File: config.mk
export PLATFORM = asap7
export DESIGN_NAME = io_hub
export DESIGN_NICKNAME = d
export VERILOG_FILES = /design/src/rtl/io_hub.sv
export SDC_FILE = /design/constraint.sdc
export NUM_CORES = 1
export LEC_CHECK = 0
export BUFFER_PORTS_ARGS = -buffer_cell BUFx2_ASAP7_75t_R
export CORE_MARGIN = 1
export CORE_UTILIZATION = 59
export CORNER = BC
export DETAILED_ROUTE_END_ITERATION = 8
export PLACE_DENSITY = 0.82
export SLEW_MARGIN = 40
export SYNTH_ARGS = -nofsm -noshare
export SYNTH_HDL_FRONTEND = slang
export SYNTH_SLANG_ARGS = --single-unit
File: constraint.sdc
# times in ps, capacitances in fF
create_clock -name clk_i -period 270 [get_ports clk_i]
set_input_delay 13.5 -clock clk_i [delete_from_list [all_inputs] [get_ports clk_i]]
set_output_delay 13.5 -clock clk_i [all_outputs]
set_load 2 [all_outputs]
File: src/rtl/io_hub.sv
// io_hub: button-gated user input with a debounced handshake, plus a buffered
// output FIFO towards the display. Drives the await stall used by the timer.
module io_hub #(
    parameter int DATA_W     = 32,
    parameter int IN_W       = 14,
    parameter int DEPTH      = 4,
    parameter int DEB_CYCLES = 4,
    parameter int SIGNED_IN  = 0
) (
    input  logic                     clk_i,
    input  logic                     reset_i,
    input  logic                     step_i,
    input  logic                     inop_i,
    input  logic                     outop_i,
    input  logic [DATA_W-1:0]        cpu_data_i,
    input  logic                     bt_i,
    input  logic [IN_W-1:0]          in_i,
    output logic [DATA_W-1:0]        du_o,
    output logic                     await_o,
    output logic                     out_valid_o,
    output logic [DATA_W-1:0]        out_data_o,
    input  logic                     out_ready_i,
    output logic [$clog2(DEPTH):0]   count_o,
    output logic                     full_o
);

    localparam int AW = $clog2(DEPTH);

    typedef enum logic [1:0] {
        IDLE,
        WAIT_PRESS,
        ACK,
        WAIT_REL
    } inState_e;

    logic [DEB_CYCLES-1:0] deb_q;
    logic                  level_q;
    logic                  press;

    inState_e              state_q;
    logic [DATA_W-1:0]     du_q;
    logic [DATA_W-1:0]     inExt;
    logic                  inputStall;

    logic [DATA_W-1:0]     mem_q [DEPTH];
    logic [AW-1:0]         wrPtr_q, wrPtr_d;
    logic [AW-1:0]         rdPtr_q, rdPtr_d;
    logic [AW:0]           count_q, count_d;
    logic [DATA_W-1:0]     outData_q, outData_d;
    logic [DATA_W-1:0]     headNext;
    logic                  full;
    logic                  outValid;
    logic                  push;
    logic                  pop;

    // The level flips the edge after the window is uniform, so this is a single-cycle pulse.
    assign press = (&deb_q) & ~level_q;

    always_ff @(posedge clk_i or posedge reset_i) begin
        if (reset_i) begin
            deb_q   <= '0;
            level_q <= 1'b0;
        end else begin
            deb_q <= {deb_q[DEB_CYCLES-2:0], bt_i};
            if (&deb_q) begin
                level_q <= 1'b1;
            end else if (~|deb_q) begin
                level_q <= 1'b0;
            end
        end
    end

    assign inExt = (SIGNED_IN != 0) ? DATA_W'($signed(in_i)) : DATA_W'(in_i);

    always_ff @(posedge clk_i or posedge reset_i) begin
        if (reset_i) begin
            state_q <= IDLE;
            du_q    <= '0;
        end else begin
            case (state_q)
                IDLE: begin
                    if (inop_i) begin
                        state_q <= WAIT_PRESS;
                    end
                end
                WAIT_PRESS: begin
                    if (press) begin
                        du_q    <= inExt;
                        state_q <= ACK;
                    end
                end
                ACK: begin
                    if (step_i) begin
                        state_q <= WAIT_REL;
                    end
                end
                WAIT_REL: begin
                    if (!level_q) begin
                        state_q <= inop_i ? WAIT_PRESS : IDLE;
                    end
                end
                default: state_q <= IDLE;
            endcase
        end
    end

    // A new IN arriving while the button is still held must not commit on the
    // stale press, so it stalls here and hands over to WAIT_PRESS without a gap.
    assign inputStall = (state_q == WAIT_PRESS) || ((state_q == WAIT_REL) && inop_i);

    assign full     = (count_q == (AW+1)'(DEPTH));
    assign outValid = (count_q != '0);
    assign push     = step_i & outop_i & ~full;
    assign pop      = out_ready_i & outValid;

    always_comb begin
        wrPtr_d   = push ? wrPtr_q + 1'b1 : wrPtr_q;
        rdPtr_d   = pop ? rdPtr_q + 1'b1 : rdPtr_q;
        count_d   = count_q;
        if (push && !pop) begin
            count_d = count_q + 1'b1;
        end else if (pop && !push) begin
            count_d = count_q - 1'b1;
        end
        // The entry becoming head may be the one written this very cycle.
        headNext  = (push && (wrPtr_q == rdPtr_d)) ? cpu_data_i : mem_q[rdPtr_d];
        outData_d = outData_q;
        if (pop || (push && (count_q == '0))) begin
            outData_d = headNext;
        end
    end

    always_ff @(posedge clk_i) begin
        if (push) begin
            mem_q[wrPtr_q] <= cpu_data_i;
        end
    end

    always_ff @(posedge clk_i or posedge reset_i) begin
        if (reset_i) begin
            wrPtr_q   <= '0;
            rdPtr_q   <= '0;
            count_q   <= '0;
            outData_q <= '0;
        end else begin
            wrPtr_q   <= wrPtr_d;
            rdPtr_q   <= rdPtr_d;
            count_q   <= count_d;
            outData_q <= outData_d;
        end
    end

    assign du_o        = du_q;
    assign await_o     = inputStall | (outop_i & full);
    assign out_valid_o = outValid;
    assign out_data_o  = outData_q;
    assign count_o     = count_q;
    assign full_o      = full;

endmodule

File: asap7_excerpts/config.mk
# Excerpt of asap7/config.mk
# The design's config.mk overrides what is set with ?=.
export DONT_USE_CELLS          = *x1p*_ASAP7* *xp*_ASAP7*
export DONT_USE_CELLS          += SDF* ICG*
export IO_PLACER_H             ?= M4
export IO_PLACER_V             ?= M5
export PLACE_DENSITY ?= 0.60
export MIN_ROUTING_LAYER       ?= M2
export MIN_CLK_ROUTING_LAYER   ?= M4
export MAX_ROUTING_LAYER       ?= M7
File: asap7_excerpts/tech.lef
# Excerpt of asap7/lef/asap7_tech_1x_201209.lef
LAYER M1
  TYPE ROUTING ;
  DIRECTION VERTICAL ;
  PITCH 0.036 ;
  WIDTH 0.018 ;
END M1
LAYER M2
  TYPE ROUTING ;
  DIRECTION HORIZONTAL ;
  WIDTH 0.018 ;
  PITCH 0.045 0.036 ;
END M2
LAYER M3
  TYPE ROUTING ;
  DIRECTION VERTICAL ;
  PITCH 0.036 ;
  WIDTH 0.018 ;
END M3
LAYER M4
  TYPE ROUTING ;
  DIRECTION HORIZONTAL ;
  PITCH 0.048 ;
  WIDTH 0.024 ;
END M4
LAYER M5
  TYPE ROUTING ;
  DIRECTION VERTICAL ;
  PITCH 0.048 ;
  WIDTH 0.024 ;
END M5
LAYER M6
  TYPE ROUTING ;
  DIRECTION HORIZONTAL ;
  PITCH 0.064 ;
  WIDTH 0.032 ;
END M6
LAYER M7
  TYPE ROUTING ;
  DIRECTION VERTICAL ;
  PITCH 0.064 ;
  WIDTH 0.032 ;
  TYPE ROUTING ;
  DIRECTION VERTICAL ;
END M7
# Excerpt of asap7/lef/asap7sc7p5t_28_R_1x_220121a.lef
SITE asap7sc7p5t
  CLASS CORE ;
  SIZE 0.054 BY 0.270 ;
END asap7sc7p5t
File: asap7_excerpts/setRC.tcl
# Excerpt of asap7/setRC.tcl
# Resistance in kohm and capacitance in fF, per um of wire. Final timing uses extracted values instead.
set_layer_rc -layer M2 -resistance 4.62311E-02 -capacitance 1.84542E-01
set_layer_rc -layer M3 -resistance 3.63251E-02 -capacitance 1.53955E-01
set_layer_rc -layer M4 -resistance 2.03083E-02 -capacitance 1.89434E-01
set_layer_rc -layer M5 -resistance 1.93005E-02 -capacitance 1.71593E-01
set_layer_rc -layer M6 -resistance 1.18619E-02 -capacitance 1.76146E-01
set_layer_rc -layer M7 -resistance 1.25311E-02 -capacitance 1.47030E-01
set_wire_rc -signal -resistance 3.23151E-02 -capacitance 1.73323E-01
set_wire_rc -clock -resistance 5.13971E-02 -capacitance 1.44549E-01
File: asap7_excerpts/cells.lib
/* Parts of the Liberty data used for synthesis and timing (excerpt, values as in the source).
   Cells: for some kinds of gate, the type with the most total area after synthesis. It also covers
   part of the worst setup path after synthesis. Delay tables are given for some arcs of that path,
   cut to the rows and columns near its slews and loads. Where several tables fit an arc's edges,
   the slowest sets its delay; tables that set no delay on this path are left out. Further tables
   are examples, with their first few index points only. Units and nominal conditions, the same in
   each file, are given once. Everything else is left out. */
/* asap7/lib/NLDM/asap7sc7p5t_AO_RVT_FF_nldm_211120.lib.gz */
library (asap7sc7p5t_AO_RVT_FF_nldm_211120) {
  delay_model : table_lookup;
  capacitive_load_unit (1,ff);
  leakage_power_unit : "1pW";
  time_unit : "1ps";
  voltage_unit : "1V";
  input_threshold_pct_fall : 50;
  input_threshold_pct_rise : 50;
  nom_temperature : 0;
  nom_voltage : 0.77;
  output_threshold_pct_fall : 50;
  output_threshold_pct_rise : 50;
  slew_lower_threshold_pct_fall : 10;
  slew_lower_threshold_pct_rise : 10;
  slew_upper_threshold_pct_fall : 90;
  slew_upper_threshold_pct_rise : 90;
  operating_conditions (PVT_0P77V_0C) {
    process : 1;
    temperature : 0;
    voltage : 0.77;
  }
  cell (AO31x2_ASAP7_75t_R) {
    area : 0.23328;
    leakage_power () {
      value : 141.733;
    }
    pin (Y) {
      direction : output;
      function : "(A1 * A2 * A3) + (B)";
    }
    pin (A1) {
      direction : input;
      capacitance : 1.23661;
    }
    pin (A2) {
      direction : input;
      capacitance : 1.15767;
    }
    pin (A3) {
      direction : input;
      capacitance : 1.1476;
    }
    pin (B) {
      direction : input;
      capacitance : 0.995971;
    }
  }
}
/* asap7/lib/NLDM/asap7sc7p5t_INVBUF_RVT_FF_nldm_220122.lib.gz */
library (asap7sc7p5t_INVBUF_RVT_FF_nldm_211120) {
  lu_table_template (delay_template_7x7_x1) {
    variable_1 : input_net_transition;
    variable_2 : total_output_net_capacitance;
  }
  cell (BUFx2_ASAP7_75t_R) {
    area : 0.0729;
    leakage_power () {
      value : 86.9786;
    }
    pin (Y) {
      direction : output;
      function : "A";
    }
    pin (A) {
      direction : input;
      capacitance : 0.577042;
    }
  }
  cell (BUFx6f_ASAP7_75t_R) {
    area : 0.1458;
    pin (Y) {
      direction : output;
      function : "A";
      timing () {
        related_pin : "A";
        timing_sense : positive_unate;
        timing_type : combinational;
        cell_rise (delay_template_7x7_x1) {
          index_1 ("5, 10, 20");
          index_2 ("5.76, 11.52, 23.04");
          values ( \
            "12.8783, 15.8158, 21.211", \
            "14.4453, 17.3573, 22.7503", \
            "17.0001, 19.9247, 25.3504" \
          );
        }
      }
    }
    pin (A) {
      direction : input;
      capacitance : 1.33316;
    }
  }
  cell (INVx4_ASAP7_75t_R) {
    area : 0.08748;
    pin (Y) {
      direction : output;
      function : "!A";
      timing () {
        related_pin : "A";
        timing_sense : negative_unate;
        timing_type : combinational;
        cell_rise (delay_template_7x7_x1) {
          index_1 ("10, 20");
          index_2 ("5.76, 11.52");
          values ( \
            "8.66203, 12.5825", \
            "11.3592, 15.9754" \
          );
        }
      }
    }
    pin (A) {
      direction : input;
      capacitance : 2.5933;
    }
  }
}
/* asap7/lib/NLDM/asap7sc7p5t_OA_RVT_FF_nldm_211120.lib.gz */
library (asap7sc7p5t_OA_RVT_FF_nldm_211120) {
  lu_table_template (delay_template_7x7_x1) {
    variable_1 : input_net_transition;
    variable_2 : total_output_net_capacitance;
  }
  power_lut_template (power_template_7x7_x1) {
    variable_1 : input_transition_time;
    variable_2 : total_output_net_capacitance;
  }
  cell (OA21x2_ASAP7_75t_R) {
    area : 0.10206;
    leakage_power () {
      value : 118.393;
    }
    pin (Y) {
      direction : output;
      function : "(A1 * B) + (A2 * B)";
      internal_power () {
        related_pin : "B";
        when : "(!A1 * A2)";
        rise_power (power_template_7x7_x1) {
          index_1 ("5, 10, 20");
          index_2 ("1.44, 2.88");
          values ( \
            "0.2211, 0.231332", \
            "0.215092, 0.224645", \
            "0.210249, 0.217085" \
          );
        }
      }
    }
    pin (A1) {
      direction : input;
      capacitance : 0.618357;
    }
    pin (A2) {
      direction : input;
      capacitance : 0.64849;
    }
    pin (B) {
      direction : input;
      capacitance : 0.636321;
    }
  }
  cell (OA222x2_ASAP7_75t_R) {
    area : 0.17496;
    pin (Y) {
      direction : output;
      function : "(A1 * B1 * C1) + (A1 * B1 * C2) + (A1 * B2 * C1) + (A1 * B2 * C2) + (A2 * B1 * C1) + (A2 * B1 * C2) + (A2 * B2 * C1) + (A2 * B2 * C2)";
      timing () {
        related_pin : "B2";
        timing_sense : positive_unate;
        timing_type : combinational;
        when : "(!A1 * A2 * !B1 * !C1 * C2)";
        cell_rise (delay_template_7x7_x1) {
          index_1 ("5, 10");
          index_2 ("1.44, 2.88");
          values ( \
            "25.6116, 28.6975", \
            "26.6668, 29.7375" \
          );
        }
      }
    }
    pin (A1) {
      direction : input;
      capacitance : 0.652848;
    }
    pin (A2) {
      direction : input;
      capacitance : 0.609361;
    }
    pin (B1) {
      direction : input;
      capacitance : 0.608128;
    }
    pin (B2) {
      direction : input;
      capacitance : 0.56258;
    }
    pin (C1) {
      direction : input;
      capacitance : 0.611638;
    }
    pin (C2) {
      direction : input;
      capacitance : 0.578249;
    }
  }
}
/* asap7/lib/NLDM/asap7sc7p5t_SIMPLE_RVT_FF_nldm_211120.lib.gz */
library (asap7sc7p5t_SIMPLE_RVT_FF_nldm_250407) {
  lu_table_template (delay_template_7x7) {
    variable_1 : input_net_transition;
    variable_2 : total_output_net_capacitance;
  }
  cell (AND4x1_ASAP7_75t_R) {
    area : 0.10206;
    pin (Y) {
      direction : output;
      function : "(A * B * C * D)";
      timing () {
        related_pin : "D";
        timing_sense : positive_unate;
        timing_type : combinational;
        cell_rise (delay_template_7x7) {
          index_1 ("10, 20");
          index_2 ("1.44, 2.88, 5.76");
          values ( \
            "25.022, 29.858, 38.2563", \
            "26.0617, 30.894, 39.2961" \
          );
        }
      }
    }
    pin (A) {
      direction : input;
      capacitance : 0.65759;
    }
    pin (B) {
      direction : input;
      capacitance : 0.613859;
    }
    pin (C) {
      direction : input;
      capacitance : 0.612111;
    }
    pin (D) {
      direction : input;
      capacitance : 0.630056;
    }
  }
  cell (NAND2x1_ASAP7_75t_R) {
    area : 0.08748;
    cell_leakage_power : 73.0228;
    leakage_power () {
      value : 73.0228;
    }
    pin (Y) {
      direction : output;
      function : "(!A) + (!B)";
    }
    pin (A) {
      direction : input;
      capacitance : 1.07898;
    }
    pin (B) {
      direction : input;
      capacitance : 1.08055;
    }
  }
  cell (OR3x1_ASAP7_75t_R) {
    area : 0.08748;
    pin (Y) {
      direction : output;
      function : "(A) + (B) + (C)";
      timing () {
        related_pin : "B";
        timing_sense : positive_unate;
        timing_type : combinational;
        cell_rise (delay_template_7x7) {
          index_1 ("5, 10");
          index_2 ("0.72, 1.44, 2.88");
          values ( \
            "10.465, 12.5457, 16.4576", \
            "11.9354, 14.0183, 17.9308" \
          );
        }
      }
    }
    pin (A) {
      direction : input;
      capacitance : 0.653695;
    }
    pin (B) {
      direction : input;
      capacitance : 0.613187;
    }
    pin (C) {
      direction : input;
      capacitance : 0.646268;
    }
  }
}
/* asap7/lib/NLDM/asap7sc7p5t_SEQ_RVT_FF_nldm_220123.lib */
library (asap7sc7p5t_SEQ_RVT_FF_nldm_220123) {
  power_lut_template (passive_power_template_7x1) {
    variable_1 : input_transition_time;
  }
  cell (DFFHQNx1_ASAP7_75t_R) {
    area : 0.2916;
    leakage_power () {
      value : 150.698;
    }
    pin (QN) {
      direction : output;
      function : "IQN";
    }
    pin (CLK) {
      direction : input;
      capacitance : 0.52201;
      internal_power () {
        when : "(!D * !QN)";
        fall_power (passive_power_template_7x1) {
          index_1 ("5, 10, 20");
          values ( \
            "0.729938, 0.724046, 0.718802" \
          );
        }
      }
    }
    pin (D) {
      direction : input;
      capacitance : 0.62135;
    }
    ff (IQN,IQNN) {
      clocked_on : "CLK";
      next_state : "!D";
    }
  }
}
# [The excerpt's cells in the synthesized netlist]
[synth_cell_usage] cell_type="DFFHQNx1" count=128 total_area_um2=37.325
[synth_cell_usage] cell_type="OA21x2" count=113 total_area_um2=11.533
[synth_cell_usage] cell_type="NAND2x1" count=126 total_area_um2=11.022
[synth_cell_usage] cell_type="AO31x2" count=32 total_area_um2=7.465
[synth_cell_usage] cell_type="BUFx2" count=76 total_area_um2=5.540
[synth_cell_usage] cell_type="OR3x1" count=49 total_area_um2=4.287
[synth_cell_usage] cell_type="OA222x2" count=22 total_area_um2=3.849
[synth_cell_usage] cell_type="BUFx6f" count=5 total_area_um2=0.729
[synth_cell_usage] cell_type="AND4x1" count=1 total_area_um2=0.102
[synth_cell_usage] cell_type="INVx4" count=1 total_area_um2=0.087
[synth_cell_usage] cell_type="types not in the excerpt (25)" count=413 total_area_um2=53.130
[synth_cell_usage] cell_type="all cells" count=966 total_area_um2=135.069

# [Cell delays on the worst setup path before layout]
# No wires, ideal clock.
[synth_path_start] path_type="flip-flop to flip-flop" launch_clk_at_ps=0.0
[synth_arcs] cell_type="DFFASRHQNx1" pins="CLK -> QN" edge_in_out="rise -> fall" input_slew_ps=0.0 fanout=7 load_fF=5.53 arc_delay_ps=54.1 t_out_ps=54.1
[synth_arcs] cell_type="AND3x4" pins="C -> Y" edge_in_out="fall -> fall" input_slew_ps=39.4 fanout=6 load_fF=6.70 arc_delay_ps=34.7 t_out_ps=88.8
[synth_arcs] cell_type="INVx4" pins="A -> Y" edge_in_out="fall -> rise" input_slew_ps=14.0 fanout=7 load_fF=6.58 arc_delay_ps=10.3 t_out_ps=99.1
[synth_arcs] cell_type="AND4x1" pins="D -> Y" edge_in_out="rise -> rise" input_slew_ps=13.3 fanout=2 load_fF=1.91 arc_delay_ps=26.9 t_out_ps=126.0
[synth_arcs] cell_type="BUFx6f" pins="A -> Y" edge_in_out="rise -> rise" input_slew_ps=17.8 fanout=10 load_fF=12.21 arc_delay_ps=19.7 t_out_ps=145.7
[synth_arcs] cell_type="BUFx12f" pins="A -> Y" edge_in_out="rise -> rise" input_slew_ps=15.8 fanout=10 load_fF=6.01 arc_delay_ps=14.8 t_out_ps=160.5
[synth_arcs] cell_type="OR3x1" pins="B -> Y" edge_in_out="rise -> rise" input_slew_ps=7.4 fanout=1 load_fF=1.16 arc_delay_ps=12.4 t_out_ps=173.0
[synth_arcs] cell_type="AO31x2" pins="A2 -> Y" edge_in_out="rise -> rise" input_slew_ps=9.7 fanout=1 load_fF=0.56 arc_delay_ps=15.1 t_out_ps=188.1
[synth_arcs] cell_type="OA222x2" pins="B2 -> Y" edge_in_out="rise -> rise" input_slew_ps=7.3 fanout=1 load_fF=0.62 arc_delay_ps=24.3 t_out_ps=212.5
[synth_capture] arrival_ps=212.5 required_time_ps=255.2 path_slack_ps=42.7

==> out/metrics.cfg <==
[clock_network]
postCtsSetupRepairBufs = 0
cts_root_buffer = BUFx4
h-tree-depth = 4
cts_tree = done
clk_pin_slew_worst_paths_ps = 13
cts.repair.resized = 0
cts_buf_count = 17
clock-sinks = 188
post_cts_hold_buffer_count = 197
worst_skew_pair_later_pin_latency_ps = 62
ctsLongestPathBuffers = 2

[global_routing]
wire_length_of_the_first_global_routing_pass_um = 4445
grtUsageTotal = 0.1130
grt_start_max_net_pins = 42
gr-total-overflow = 0
first_global_vias = 9064

[sta]
hold_viol = 0
timing_worst_slew_pin_value_ps = 111.0
slew_violations = 0
setup_viol_count_final = 0
timing.final.ws_setup_ps = 19.13
finalSetupTns_ps = 0
maxClockFrequency_ghz = 3.986
final.min_clock_period_ps = 250.9
post-route-period-util = 0.9292
grt_setup_unrepaired = no
timing.clock.skew_ps = 4.074
timing.max_slew.rel_slack = 0.6532

[final_layout]
share_of_post_route_cells_with_drive_strength_above_1 = 0.4559
number_of_inserted_diodes = 0
flow.area_growth_from_synthesis_pct = 22.55
nNetsFinal = 1354
mostFrequentLayoutCells = BUFx2 (304), DFFHQNx1 (128), NAND2x1 (126)
final_common_cell = BUFx2
number_of_fill_cells_in_the_layout = 1100

[setup_path]
highest_delay_cell_along_the_critical_path = DFFASRHQNx1
path_max_fanout = 41
wp_data_arrival_ps = 298
timing_worst_setup_path_type = flip-flop to flip-flop
timing.critical_path.slowest_cell_delay_ps = 46
end_kind = flip-flop
crit_chain = AND3x4 > INVx4 > AND4x2 > BUFx6f > OR3x1 > AO31x2 > OA222x2
critical-path-top-delay-family = simple AND/OR/NAND/NOR gates
path_buf_inv = 2
crit_path_launch_type = flip-flop
timing.critical_path.required_ps = 317

[place]
place_hpwl_um = 1664
io_buffer_count = 104
finalWeightedCongestion = 0.5485
pre_cts_ws_ps = 35.03

[synth]
synth.distinct_cells = 35
register_bit_count_reported_by_yosys = 188
synth_area_leaders = DFFHQNx1 (28%), DFFASRHQNx1 (17%), OA21x2 (8.5%)
synth_async_sr_flop_share = 0.3191
post_syn_area_um2 = 135.1
synth_flop_cell = DFFHQNx1
yosysSeqAreaShare = 0.4447
syn_avg_cell_area_um2 = 0.1398
ys.warnings.count = 1
syn_inst = 966
synth_area_leader_cell = DFFHQNx1
netlist.area_leader.share = 0.2763

[power_and_ir_drop]
switching_power_uw = 2209
irDropWorstVdd_uv = 12620
internal-power_uw = 4275
sequential_share_of_power = 0.359
power-per-cell-area_nw_per_um2 = 39170
power_frac_clock = 0.153
power.static_leakage_uw = 0.09363
swShare = 0.3407
combinationalPowerShare = 0.489

[floorplanning]
pin_count = 123
floorplan.die.width_um = 17.13
floorplan.initialDensity = 0.6037
floorplan.rows = 55
die_ar_um2 = 293.4
chipHeight_um = 17.13
core_um2 = 223.7

[drt]
first_iter_violations = 179
route.vias.total = 9830
post_drt_wl_per_cell_um = 1.926
wl_um = 2743
drt_first_pass_iters = 4
detail_route.vias_per_cell = 6.903
ant_nets = 0
post-route-drc-count = 0

[hold_path]
min-delay-path-class = input pin to flip-flop

[flow_run]
max_cap_violations = 0

[status]
result_of_the_run = finished, final reports clean

==> per-stage QoR <==
stage	cell area [um^2]	hold WS, ps	std cells	utilization	total power, uW
final	165.5	1.793	1424	0.7399	6484
after global routing	165.5	0.3822	1424	0.7399	6672
after CTS	165.5	0.02788	1423	0.7395	6471
after detailed placement	145.0	14.61	1194	0.6482	5306
after global placement	145.0	14.59	1194	0.6482	5268
after floorplan	138.4	3.528	1042	-	4968
==> state kept, by name, indices dropped and copies added, names as in the netlist <==
name,count
mem_q,128
out_data_o,32
du_o,14
deb_q,4
count_o,3
rdPtr_q,2
state_q,2
wrPtr_q,2
level_q,1
==> logic make-up after synthesis <==
logic type / Yosys count / share of synthesized area
XOR/XNOR: 6 / 0.007124
buffers and inverters: 188 / 0.08830
AND/OR/NAND/NOR: 290 / 0.1899
other: 2 / 0.0006477
AO/OA/AOI/OAI: 292 / 0.2693
flip-flops: 188 / 0.4447
==> synth_stat cells (5+ instances only) <==
library cell	count
DFFHQNx1	128
NAND2x1	126
OA21x2	113
INVx1	94
BUFx2	76
OAI21x1	68
DFFASRHQNx1	60
OR3x1	49
AO21x1	40
AND3x1	36
NOR2x1	35
OR2x2	35
AO31x2	32
OA222x2	22
OA211x2	12
BUFx3	8
XNOR2x2	6
BUFx6f	5
==> final timing paths <==
check                           cells past startpoint  slack [ps]                         end                   start
min in group asynchronous                           7          11  out_data_o[29]$_DFFE_PP0P_                 reset_i
worst min register to register                      1          37          deb_q[3]$_DFF_PP0_      deb_q[2]$_DFF_PP0_
worst min-delay path                                5           2         du_o[3]$_DFFE_PP0P_                 in_i[3]
worst max-delay path                                7          19  out_data_o[14]$_DFFE_PP0P_  count_o[1]$_DFFE_PP0P_
max in group asynchronous                           8         192   out_data_o[4]$_DFFE_PP0P_                 reset_i
worst max register to register                      7          19  out_data_o[14]$_DFFE_PP0P_  count_o[1]$_DFFE_PP0P_
==> power groups by stage <==
stage	Clock (uW)	Sequential, uW	Combinational (uW)
after floorplan	0	2320	2650
after detailed placement	0	2350	2960
after CTS	994	2320	3150
after global routing	1020	2350	3300
final	990	2330	3170
after global placement	0	2350	2920
==> tightest hold or removal path, stage by stage <==
cell	delay, ps
BUFx2	11
BUFx2	12
BUFx2	12
OA21x2	15
BUFx2	12
==> metal layers <==
layer | up-vias | track usage | wire [um]
M1 | 3815 | - | -
M2 | 5316 | 0.2711 | 1030
M3 | 623 | 0.2327 | 1362
M4 | 76 | 0.02243 | 283
M5 | 0 | 0.02388 | 65
M6 | 0 | 0 | 0
M7 | - | 0 | 0
==> area by class of cell <==
class                           instances  area [um^2]  share of cell area
Multi-Input combinational cell        588        63.06              0.3810
Sequential cell                       188        60.07              0.3629
Tap cell                              110        3.208             0.01938
Inverter                               95        4.214             0.02546
Clock buffer                           28        5.672             0.03426
Clock inverter                          4       0.4082            0.002466
Tie cell                               78        3.412             0.02061
Timing Repair Buffer                  333        25.49              0.1540
(Power assumes the default switching activity.)
